**src/rtl/clk_gen_pkg.sv**
```systemverilog
// Shared constants and helpers for the clock-enable generator.
package clk_gen_pkg;

  // Default counter/divisor width.
  localparam int CNT_W_DEF = 32;

  // Default divisor: 50 MHz board clock slowed to 5 Hz for observation.
  localparam int unsigned DEFAULT_DIV_DEF = 32'd10000000;

  // Width used by the helper so it can serve any CNT_W up to 64.
  localparam int DIV_FN_W = 64;

  // Effective divisor: a programmed value of 0 behaves like 1.
  function automatic logic [DIV_FN_W-1:0] div_eff(input logic [DIV_FN_W-1:0] div);
    return (div == '0) ? DIV_FN_W'(1) : div;
  endfunction

endpackage

```
**src/rtl/clk_div_chan.sv**
```systemverilog
// One divider channel: counter, active/next divisor with pending flag,
// registered tick enable and square wave.
module clk_div_chan
  import clk_gen_pkg::*;
#(
  parameter int               CNT_W       = CNT_W_DEF,
  parameter logic [CNT_W-1:0] DEFAULT_DIV = CNT_W'(DEFAULT_DIV_DEF)
) (
  input  logic             clk,
  input  logic             reset,
  input  logic             en,
  input  logic             force_tick,
  input  logic [CNT_W-1:0] div_in,
  input  logic             load,
  output logic             tick,
  output logic             sq,
  output logic             pend
);

  logic [CNT_W-1:0] cnt_reg, cnt_next;
  logic [CNT_W-1:0] div_reg, div_next;
  logic [CNT_W-1:0] nxt_div_reg, nxt_div_next;
  logic             pend_reg, pend_next;
  logic             tick_reg, tick_next;
  logic             sq_reg, sq_next;

  logic [CNT_W-1:0] cur_eff;
  logic [CNT_W-1:0] new_eff;
  logic             wrap;

  assign cur_eff = CNT_W'(div_eff(DIV_FN_W'(div_reg)));
  assign new_eff = CNT_W'(div_eff(DIV_FN_W'(div_next)));
  assign wrap    = (cnt_reg == cur_eff - CNT_W'(1));

  // Next-state: count, wrap and swap in a pending divisor only at a period boundary.
  always_comb begin
    cnt_next     = cnt_reg;
    div_next     = div_reg;
    nxt_div_next = nxt_div_reg;
    pend_next    = pend_reg;
    tick_next    = 1'b0;
    sq_next      = sq_reg;

    if (en) begin
      if (wrap) begin
        cnt_next  = '0;
        tick_next = 1'b1;
        if (pend_reg) begin
          div_next  = nxt_div_reg;
          pend_next = 1'b0;
        end
      end else begin
        cnt_next = cnt_reg + CNT_W'(1);
      end
      // First half of the (possibly new) period is high.
      sq_next = (cnt_next < (new_eff >> 1));
    end else begin
      tick_next = force_tick;
    end

    // A load always lands after the wrap decision, so a load on the wrap
    // cycle waits for the following wrap; the last load wins.
    if (load) begin
      nxt_div_next = div_in;
      pend_next    = 1'b1;
    end
  end

  // State register with asynchronous active-low clear.
  always_ff @(posedge clk or negedge reset) begin
    if (!reset) begin
      cnt_reg     <= '0;
      div_reg     <= DEFAULT_DIV;
      nxt_div_reg <= DEFAULT_DIV;
      pend_reg    <= 1'b0;
      tick_reg    <= 1'b0;
      sq_reg      <= (DEFAULT_DIV >= CNT_W'(2));
    end else begin
      cnt_reg     <= cnt_next;
      div_reg     <= div_next;
      nxt_div_reg <= nxt_div_next;
      pend_reg    <= pend_next;
      tick_reg    <= tick_next;
      sq_reg      <= sq_next;
    end
  end

  assign tick = tick_reg;
  assign sq   = sq_reg;
  assign pend = pend_reg;

endmodule

```
**src/rtl/clk_enable_gen.sv**
```systemverilog
// Multi-channel clock-enable generator: step edge detector plus N_CH
// independent divider channels sharing one divisor input.
module clk_enable_gen
  import clk_gen_pkg::*;
#(
  parameter int               CNT_W       = CNT_W_DEF,
  parameter int               N_CH        = 2,
  parameter logic [CNT_W-1:0] DEFAULT_DIV = CNT_W'(DEFAULT_DIV_DEF)
) (
  input  logic             clk,
  input  logic             reset,
  input  logic [CNT_W-1:0] div_in,
  input  logic [N_CH-1:0]  div_load,
  input  logic             run,
  input  logic             step,
  output logic [N_CH-1:0]  tick,
  output logic [N_CH-1:0]  sq,
  output logic [N_CH-1:0]  pend
);

  logic step_d_reg;
  logic step_ev;
  logic force_tick;

  // Remember last step level so a held button yields a single event.
  always_ff @(posedge clk or negedge reset) begin
    if (!reset) begin
      step_d_reg <= 1'b0;
    end else begin
      step_d_reg <= step;
    end
  end

  assign step_ev    = step & ~step_d_reg;
  // Steps only matter while frozen.
  assign force_tick = step_ev & ~run;

  generate
    for (genvar gi = 0; gi < N_CH; gi++) begin : g_chan
      clk_div_chan #(
        .CNT_W      (CNT_W),
        .DEFAULT_DIV(DEFAULT_DIV)
      ) u_chan (
        .clk       (clk),
        .reset     (reset),
        .en        (run),
        .force_tick(force_tick),
        .div_in    (div_in),
        .load      (div_load[gi]),
        .tick      (tick[gi]),
        .sq        (sq[gi]),
        .pend      (pend[gi])
      );
    end
  endgenerate

endmodule

```
**config.mk**
```make
export PLATFORM = ihp-sg13g2
export DESIGN_NAME = clk_enable_gen
export DESIGN_NICKNAME = d
export VERILOG_FILES = /design/src/rtl/clk_gen_pkg.sv /design/src/rtl/clk_div_chan.sv /design/src/rtl/clk_enable_gen.sv
export SDC_FILE = /design/constraint.sdc
export NUM_CORES = 1
export LEC_CHECK = 0
export BUFFER_PORTS_ARGS = -buffer_cell sg13g2_buf_2
export CORE_MARGIN = 20
export CORE_UTILIZATION = 35
export DETAILED_ROUTE_END_ITERATION = 10
export SLEW_MARGIN = 10
export SYNTH_ARGS = -nofsm -noshare
export SYNTH_HDL_FRONTEND = slang
export SYNTH_SLANG_ARGS = --single-unit
```
**constraint.sdc**
```tcl
create_clock -name clk -period 8 [get_ports clk]
set_clock_uncertainty 0.1 [all_clocks]
set_input_delay 1.6 -clock clk [delete_from_list [all_inputs] [get_ports clk]]
set_output_delay 1.6 -clock clk [all_outputs]
set_load 0.05 [all_outputs]
```
; Word-level counts from Yosys, hierarchy flattened
; Index checks and enable logic that the tools add are counted.
[word_totals]
output_inout_bits = 6
ff_bits = 199
elab_cells = 59
inputBits = 38
[op_classes]
bitwise_logic = 4
eq_ne = 2
n_lt_le_gt_ge = 2
muxes = 24
n_addsub = 4
n_reduce_logical = 10
[op_table]
columns = operator, n
row1 = $mux W32, 14
row2 = $logic_not A32 Y1, 4
row3 = $add A32 B1 Y32 const B, 2
row4 = $eq A32 B32 Y1, 2
row5 = $lt A32 B31 Y1, 2
row6 = $sub A32 B1 Y32 const B, 2
row7 = $mux W1, 10
row8 = $reduce_bool A2 Y1, 4
row9 = $reduce_and A2 Y1, 2
row10 = $and A1 B1 Y1, 2
row11 = $not A1 Y1, 2

; Depth between registers and ports, before layout
; Gate-level depths: netlist (run 1).
[depth]
depth_word = 9
ltp_mapped = 24
depth_no_buf = 16

; By module
; From an unflattened synthesis (run 1), not the netlist that was laid out.
[unflattened]
hier_cells = 2213
hier_area_um2 = 30026.7
[modules_own_cells]
columns = mod, seq_area_each_um2, instances, area_per_inst_um2, cells_each
row1 = clk_div_chan, 4849.9, 2, 14977.1, 1105
row2 = clk_enable_gen, 49.0, 1, 72.6, 3

; Worst setup path before layout (run 1)
; OpenSTA, ideal clock, no wires.
[synth_path]
kind = input to register
startpoint = input port run
endpoint = register g_chan[0].u_chan.sq_reg
n_path_buf = 5
slack_ns = 4.743
setup_time_ns = 0.128
t_required_ns = 7.772
t_arrival_ns = 3.030
stages = 14
cell_sequence = buf_1 > and2_1 > buf_1 > nand4_1 > buf_2 > nor2_2 > buf_4 > buf_4 > mux2_1 > o21ai_1 > and4_1 > and4_1 > a221oi_1 > nor3_2
[synth_via]
elab_chain_len = 4
[synth_rtl]
columns = element, line
row1 = start: declaration, clk_enable_gen.sv:14  ; input logic run,
row2 = $mux W32 *, clk_div_chan.sv:44  ; if (en) begin
row3 = via g_chan[0].u_chan.div_next[18], clk_div_chan.sv:21  ; logic [CNT_W-1:0] div_reg, div_next;
row4 = $logic_not A32 Y1, clk_gen_pkg.sv:15  ; return (div == '0) ? DIV_FN_W'(1) : div;
row5 = $mux W32 *, clk_gen_pkg.sv:15
row6 = $lt A32 B31 Y1 *, clk_div_chan.sv:56  ; sq_next = (cnt_next < (new_eff >> 1));
row7 = end signal: assignment, clk_div_chan.sv:77  ; sq_reg <= (DEFAULT_DIV >= CNT_W'(2));
row8 = end signal: assignment, clk_div_chan.sv:84  ; sq_reg <= sq_next;
row9 = end: declaration, clk_div_chan.sv:25  ; logic sq_reg, sq_next;
; The timed path passes the listed nets; every way through them passes the cells marked *.
; A chain may end at the register's enable or synchronous reset.

; Worst setup path in the final report (run 1)
[layout_path]
startpoint = register g_chan[0].u_chan.div_reg[8]
endpoint = register g_chan[0].u_chan.sq_reg
[layout_via]
elab_chain_len = 9
word_cells_on_any_way = 12
cone_classes = 1 x add/sub / 1 x order compare / 1 x eq/ne / 7 x mux / 2 x reduce/logical
[layout_rtl]
columns = element, line
row1 = start: declaration, clk_div_chan.sv:21
row2 = start signal: assignment, clk_div_chan.sv:80  ; div_reg <= div_next;
row3 = $logic_not A32 Y1, clk_gen_pkg.sv:15
row4 = $mux W32, clk_gen_pkg.sv:15
row5 = $sub A32 B1 Y32, clk_div_chan.sv:33  ; assign wrap = (cnt_reg == cur_eff - CNT_W'(1));
row6 = $eq A32 B32 Y1, clk_div_chan.sv:33
row7 = $mux W32, clk_div_chan.sv:45  ; if (wrap) begin
row8 = $mux W32, clk_div_chan.sv:44
row9 = $logic_not A32 Y1, clk_gen_pkg.sv:15
row10 = $mux W32, clk_gen_pkg.sv:15
row11 = $lt A32 B31 Y1 *, clk_div_chan.sv:56
; Mark *: on every way between the ends. The rest lies on a longest branch, timed or not. The select of a mux whose other input is x is not followed.

==> results of run 1 <==
==> power by group through the flow <==
stage	registers, mW	clock network [mW]	logic (mW)
floorplan	1.43	0	0.210
global placement	1.47	0	0.254
detailed placement	1.47	0	0.257
CTS	1.46	1.27	0.260
global route	1.47	1.31	0.288
finish	1.46	1.27	0.263
==> critical path: stages (launching register included) <==
cell and delay [ns]:
dfrbpq_1 0.27, nand3b_1 0.31, or4_1 0.33, buf_1 0.18
or4_1 0.29, o21ai_1 0.21, xnor2_1 0.14, nor4_2 0.25
nand3_1 0.37, nor2_2 0.31, buf_1 0.22, buf_1 0.26
mux2_1 0.16, nand3_1 0.09, o21ai_1 0.17, nand4_1 0.19
o21ai_1 0.10, a221oi_1 0.11, nor3_2 0.08
==> worst max-delay path by stage <==
| stage | slack [ns] | cells past startpoint | endpoint | start |
|---|---|---|---|---|
| CTS | 3.85 | 18 | g_chan[0].u_chan.sq | g_chan[0].u_chan.div_reg[2] |
| detailed placement | 3.88 | 14 | g_chan[0].u_chan.sq | run |
| floorplan | 4.74 | 14 | g_chan[0].u_chan.sq | run |
| global route | 3.42 | 17 | g_chan[0].u_chan.sq | g_chan[0].u_chan.div_reg[2] |
| finish | 3.72 | 18 | g_chan[0].u_chan.sq | g_chan[0].u_chan.div_reg[8] |
| global placement | 3.93 | 17 | g_chan[0].u_chan.sq | g_chan[0].u_chan.div_reg[2] |
==> synthesized netlist by cell type, types with 44 or more instances <==
| cell | instances | area, µm² |
|---|---|---|
| o21ai_1 | 200 | 1814 |
| dfrbpq_1 | 199 | 9749 |
| nand2_1 | 172 | 1248 |
| buf_1 | 166 | 1205 |
| nor2_1 | 121 | 878.2 |
| mux2_1 | 110 | 1996 |
| a21oi_1 | 97 | 880.0 |
| inv_1 | 85 | 462.7 |
| nand3_1 | 78 | 707.6 |
| nor3_1 | 75 | 680.4 |
| buf_2 | 68 | 616.9 |
| xnor2_1 | 58 | 841.9 |
| and2_1 | 52 | 471.7 |
| xor2_1 | 48 | 696.7 |
| nand2b_1 | 47 | 426.4 |
| a21o_1 | 44 | 558.8 |
==> metal layers <==
| metal | vias to the layer above | GRT usage, % | wire, µm |
|---|---|---|---|
| Metal3 | 630 | 13.18 | 29560 |
| Metal4 | 19 | 0.3593 | 3863 |
| Metal5 | - | 0.009941 | 106 |
| Metal2 | 6777 | 19.96 | 32020 |
| Metal1 | 6815 | - | - |
==> layout make-up <==
cell class	instances	area, µm²
Fill cell	4945	48780
Multi-Input combinational cell	1412	14980
Sequential cell	199	9749
Clock buffer	49	2223
Timing Repair Buffer	180	1384
Inverter	85	462.7
Clock inverter	7	38.10
==> cell families after synthesis <==
| family | synth area share, % |
|---|---|
| AND/OR/NAND/NOR | 26.22 |
| multiplexers | 7.177 |
| XOR/XNOR | 5.533 |
| AO/OA/AOI/OAI | 14.93 |
| flip-flops | 35.06 |
| buffers and inverters | 11.09 |
==> stage by stage <==
stage | setup WS [ns] | total power, mW | utilization (%) | hold WS, ns | instance area, µm²
2_1_floorplan | 4.743 | 1.639 | - | 0.1701 | 27810
6_report | 3.717 | 2.991 | 37.15 | 0.2053 | 28830
4_1_cts | 3.849 | 2.989 | 37.15 | 0.2039 | 28830
5_1_grt | 3.417 | 3.068 | 37.15 | 0.2267 | 28830
3_3_place_gp | 3.927 | 1.723 | 34.24 | 0.1940 | 26570
3_5_place_dp | 3.879 | 1.726 | 34.24 | 0.1930 | 26570
==> summary.txt, run 1 <==
Setup path
  • Crit path max fanout: 8
  • Crit end category: flop
  • Critical R2R Capture: g_chan[0].u_chan.sq
  • Reg2reg setup slack: 3.72 ns
  • Worst Reg-to-Reg Cells: 18
  • Crit path required time: 8.06 ns
  • Crit Path Category: reg -> reg
  • Startpoint Class: flop
  • Worst Path Arrival: 4.35 ns
  • R2R Path Start: g_chan[0].u_chan.div_reg[8]

Run
  • # Max-Cap Violations: 0

Yosys
  • Synth Area per Inst: 14.12 µm²
  • Mapped Cells: 1970
  • Post-synth top flop: dfrbpq_1
  • Synth warnings: 1
  • Sequential share of the synthesized area: 35.06%
  • Distinct cell type count after synthesis: 36
  • Flops & latches, synth: 199
  • Syn_nets: 2008
  • Synthesized area: 27810 µm²

STA
  • Slew @ Worst Pin: 0.7734 ns
  • Max-fanout violation count: 1
  • Slew Limit Fails: 0
  • RSZ-0062 raised after global routing: false
  • Max Freq: 233.5 MHz
  • Setup TNS: 0 ns
  • Final setup viols: 0
  • Hold Violations, Final: 0
  • Period utilization: 53.54%
  • Max-Slew Margin vs Limit: 69.15%
  • Fin crit period: 4.283 ns

Route
  • First-pass DRT Iterations: 5
  • Residual DRC: 0
  • DR iter-0 viols: 1040
  • Via count: 14240
  • Routed Wire Length: 65550 µm
  • Routed WL per cell: 33.93 µm
  • Vias/cell: 7.371
  • Detail Route Antenna Nets: 0

Power and ir drop
  • Switch Pwr: 0.5848 mW
  • Pleak: 3195 nW
  • Internal Power: 2.403 mW
  • Max IR drop VDD: 2.497 mV
  • Clock power share: 42.4%
  • Reg power frac: 48.8%
  • P per Cell Area: 103.7 nW/µm²
  • Sw Share: 19.55%
  • Gate power share: 8.8%

Layout
  • Fin cells: 1932
  • Fin nets: 1965
  • Layout area overhead: 3.686%
  • Most common cell after layout, fill and taps aside: o21ai_1
  • Share of cells above drive strength 1: 6.159%
  • Commonest cells after routing, fill and taps aside: o21ai_1 (200), dfrbpq_1 (199), nand2_1 (172)
  • Diode count: 0

Floorplan
  • # Taps: 0
  • Die Area: 103600 µm²
  • Die X: 321.9 µm
  • FP Rows: 73
  • Die Height: 321.9 µm
  • Initial Util: 35.83%
  • Io pins: 44
  • Core ar.: 77620 µm²

CTS
  • Bufs on Longest Clock Path: 3
  • Post-cts resize count: 0
  • Setup bufs post-CTS: 0
  • CTS buffer count: 49
  • Clk sinks: 199
  • Clk Latency, worst-skew pair: 0.30 ns
  • CTS root buf: buf_16
  • Clock slew at reported path FFs: 0.02 ns
  • # hold bufs at CTS: 0
  • H-tree depth reported by CTS: 5
  • CTS tree: built

Outcome
  • Failing checks: max-fanout violations
  • Status: finished with violations

Global routing
  • Grt ovf: 0
  • Pin count of the biggest net entering global routing: 17
  • Vias in the first global route: 13920
  • Gr usage total: 8.202%
  • Initial antenna violation count: 0
  • First-pass GRT wire length: 99650 µm

Place
  • I/O Buffers: 43
  • Placed cells: 1876
  • GPL Wtd Cong: 0.5374
  • Post-DP HPWL: 52020 µm

Worst hold path
  • Hold depth: 2
  • Hold Startpoint: g_chan[1].u_chan.nxt_div_reg[19]
  • Hold Path Sink: g_chan[1].u_chan.nxt_div_reg[19]
  • Hold WC Path Type: reg -> reg
Power figures use the tool's default switching activity.
==> run 2: changes to the inputs <==
- clock period: 8 -> 3.95 ns (I/O delays scaled with it)
==> run 2 against run 1 <==
The flow still finishes with violations (max-fanout violations). Combinational power increased by 100%. Count of clock-buffer cells in the layout unchanged. Power rose by 100%. Register-to-register slack lost 3.5 ns. Final cell count up 1.4%. Clock power up 100%. Sequential cell count is the same. Die area did not move. Critical endpoint unchanged.
==> summary.txt, run 2 (synthesis results as in run 1) <==
STA
  • RSZ-0062 raised after global routing: true (was false)
  • Max-fanout violation count: 1 (unchanged)
  • Period utilization: 94.98% (was 53.54%)
  • Hold_ws: 0.2056 ns (was 0.2053 ns)
  • Slew Limit Fails: 0 (unchanged)
  • Slew @ Worst Pin: 0.3965 ns (was 0.7734 ns)
  • Fin crit period: 3.752 ns (was 4.283 ns)
  • Max-Slew Margin vs Limit: 84.19% (was 69.15%)
  • Hold Violations, Final: 0 (unchanged)
  • Final setup viols: 0 (unchanged)
  • Max Freq: 266.6 MHz (was 233.5 MHz)

Outcome
  • Failing checks: max-fanout violations (unchanged)
  • Status: finished with violations (unchanged)

Floorplan
  • Io pins: 44 (unchanged)
  • Die X: 321.9 µm (unchanged)
  • Die Height: 321.9 µm (unchanged)
  • FP Rows: 73 (unchanged)
  • # Taps: 0 (unchanged)
  • Die Area: 103600 µm² (unchanged)
  • Initial Util: 35.83% (unchanged)
  • Core ar.: 77620 µm² (unchanged)

Power and ir drop
  • Max IR drop VDD: 5.830 mV (was 2.497 mV)
  • Clock power share: 42.3% (was 42.4%)
  • Sw Share: 19.44% (was 19.55%)
  • Reg power frac: 49.0% (was 48.8%)
  • P per Cell Area: 208.0 nW/µm² (was 103.7 nW/µm²)
  • Gate power share: 8.7% (was 8.8%)
  • Total power: 6.047 mW (was 2.991 mW)
  • Pleak: 3185 nW (was 3195 nW)
  • Switch Pwr: 1.175 mW (was 0.5848 mW)
  • Internal Power: 4.869 mW (was 2.403 mW)

Route
  • Via count: 14400 (was 14240)
  • Routed Wire Length: 65670 µm (was 65550 µm)
  • First-pass DRT Iterations: 5 (unchanged)
  • Metal2 WL: 31750 µm (was 32020 µm)
  • Vias/cell: 7.348 (was 7.371)
  • DR iter-0 viols: 946 (was 1040)
  • Routed Metal4 length: 4456 µm (was 3863 µm)
  • Detail Route Antenna Nets: 0 (unchanged)
  • Metal3 routed WL: 29350 µm (was 29560 µm)
  • Routed WL per cell: 33.52 µm (was 33.93 µm)
  • Residual DRC: 0 (unchanged)

Setup path
  • Startpoint Class: flop (unchanged)
  • Crit path required time: 4.02 ns (was 8.06 ns)
  • Crit path max fanout: 8 (unchanged)
  • Worst Reg-to-Reg Cells: 16 (was 18)
  • Crit Path Category: reg -> reg (unchanged)
  • Crit end category: flop (unchanged)
  • R2R Path Start: g_chan[0].u_chan.div_reg[8] (unchanged)
  • Worst setup path startpoint: g_chan[0].u_chan.div_reg[8] (unchanged)
  • Critical Path End: g_chan[0].u_chan.sq (unchanged)
  • Worst Path Arrival: 3.82 ns (was 4.35 ns)
  • Reg2reg setup slack: 0.20 ns (was 3.72 ns)
  • Critical R2R Capture: g_chan[0].u_chan.sq (unchanged)

Layout
  • Fillers: 4908 (was 4945)
  • Design Area, Final: 29080 µm² (was 28830 µm²)
  • Commonest cells after routing, fill and taps aside: o21ai_1 (200), dfrbpq_1 (199), nand2_1 (171) (was o21ai_1 (200), dfrbpq_1 (199), nand2_1 (172))
  • Layout area overhead: 4.554% (was 3.686%)
  • Register cell area after layout: 9749 µm² (unchanged)
  • Fin nets: 1992 (was 1965)
  • Diode count: 0 (unchanged)
  • Most common cell after layout, fill and taps aside: o21ai_1 (unchanged)
  • Share of cells above drive strength 1: 6.636% (was 6.159%)
  • Area of the multi-input gates: 15000 µm² (was 14980 µm²)

Global routing
  • Grt ovf: 0 (unchanged)
  • Initial antenna violation count: 0 (unchanged)
  • Vias in the first global route: 13920 (about the same)
  • Gr usage total: 8.170% (was 8.202%)
  • Pin count of the biggest net entering global routing: 17 (unchanged)
  • First-pass GRT wire length: 99030 µm (was 99650 µm)

CTS
  • H-tree depth reported by CTS: 5 (unchanged)
  • Clk Latency, worst-skew pair: 0.30 ns (about the same)
  • CTS buffer count: 49 (unchanged)
  • Clk sinks: 199 (unchanged)
  • Bufs on Longest Clock Path: 3 (unchanged)
  • CTS tree: built (unchanged)
  • Clock slew at reported path FFs: 0.02 ns (about the same)
  • CTS root buf: buf_16 (unchanged)

Place
  • GPL Wtd Cong: 0.5507 (was 0.5374)
  • Post-DP HPWL: 52040 µm (was 52020 µm)
  • I/O Buffers: 43 (unchanged)
  • Placed cell areas: 26760 µm² (was 26570 µm²)

Run
  • # Max-Cap Violations: 0 (unchanged)

Worst hold path
  • Hold WC Path Type: reg -> reg (unchanged)
[run 2: cell types whose count changed in the layout (fill, tap and decap cells not counted)]
cell	change
nand2_1	-1
buf_4	+1
nor4_2	+2
nor4_1	-2
buf_2	+7
nand2_2	+1
buf_1	+19
[run 2: final cells by class]
cell class,count,share of cell area [%]
multi-input combinational,1412,51.60
sequential,199,33.53
clock buffer,49,7.644
timing repair buffer,207,5.504
inverter,85,1.591
clock inverter,7,0.1310
[run 2: stage by stage]
step	setup WS (ns)	TNS [ns]	utilization, %	std cells
2_1_floorplan	1.011	0	-	1970
3_3_place_gp	0.1925	0	34.48	1900
3_5_place_dp	0.1214	0	34.48	1900
4_1_cts	0.1040	0	37.39	1956
5_1_grt	-0.05318	-0.05318	37.46	1959
6_report	0.1984	0	37.46	1959
[run 2: how the worst min path moves through the flow]
stage	startpoint	to	slack, ns	cells past startpoint
after global placement	g_chan[1].u_chan.nxt_div_reg[7]	g_chan[1].u_chan.nxt_div_reg[7]	0.19	2
after CTS	g_chan[1].u_chan.nxt_div_reg[12]	g_chan[1].u_chan.nxt_div_reg[12]	0.21	2
final	g_chan[1].u_chan.nxt_div_reg[12]	g_chan[1].u_chan.nxt_div_reg[12]	0.21	2
after global routing	g_chan[0].u_chan.nxt_div_reg[7]	g_chan[0].u_chan.div_reg[7]	0.23	1
after floorplan	g_chan[1].u_chan.nxt_div_reg[23]	g_chan[1].u_chan.div_reg[23]	0.17	2
after detailed placement	g_chan[1].u_chan.nxt_div_reg[12]	g_chan[1].u_chan.nxt_div_reg[12]	0.20	2
[run 2: routing by layer]
layer	vias to the layer above	global-route usage, %	part of all wire, %
Metal1	6873	-	-
Metal2	6852	19.88	48
Metal3	652	13.10	45
Metal4	18	0.4130	6.8
Metal5	-	0	0.18
[run 2: power by group through the flow]
stage               clock, mW  combinational, mW  sequential (mW)
detailed placement          0              0.513             2.98
global route             2.66              0.576             2.98
floorplan                   0              0.425             2.89
finish                   2.56              0.526             2.96
CTS                      2.57              0.517             2.96
global placement            0              0.509             2.98
[run 2: timing repair]
action | in CTS | in global routing
hold buffers | 0 | 0
gates resized for setup | 0 | 4
setup buffers | 0 | 3
endpoints found under the setup margin | 0 | 2
[run 2: critical path: stages (launching register included)]
cell and delay, ns:
dfrbpq_1 0.25, nand3b_1 0.27, or4_1 0.29, nor4_2 0.29, nand4_1 0.17, a221oi_1 0.25
nand4_1 0.21, or4_1 0.34, buf_1 0.20, o21ai_1 0.24, a21oi_1 0.11, o21ai_1 0.10
nand4_1 0.16, a221oi_1 0.21, and4_1 0.24, a221oi_1 0.11, nor3_2 0.08
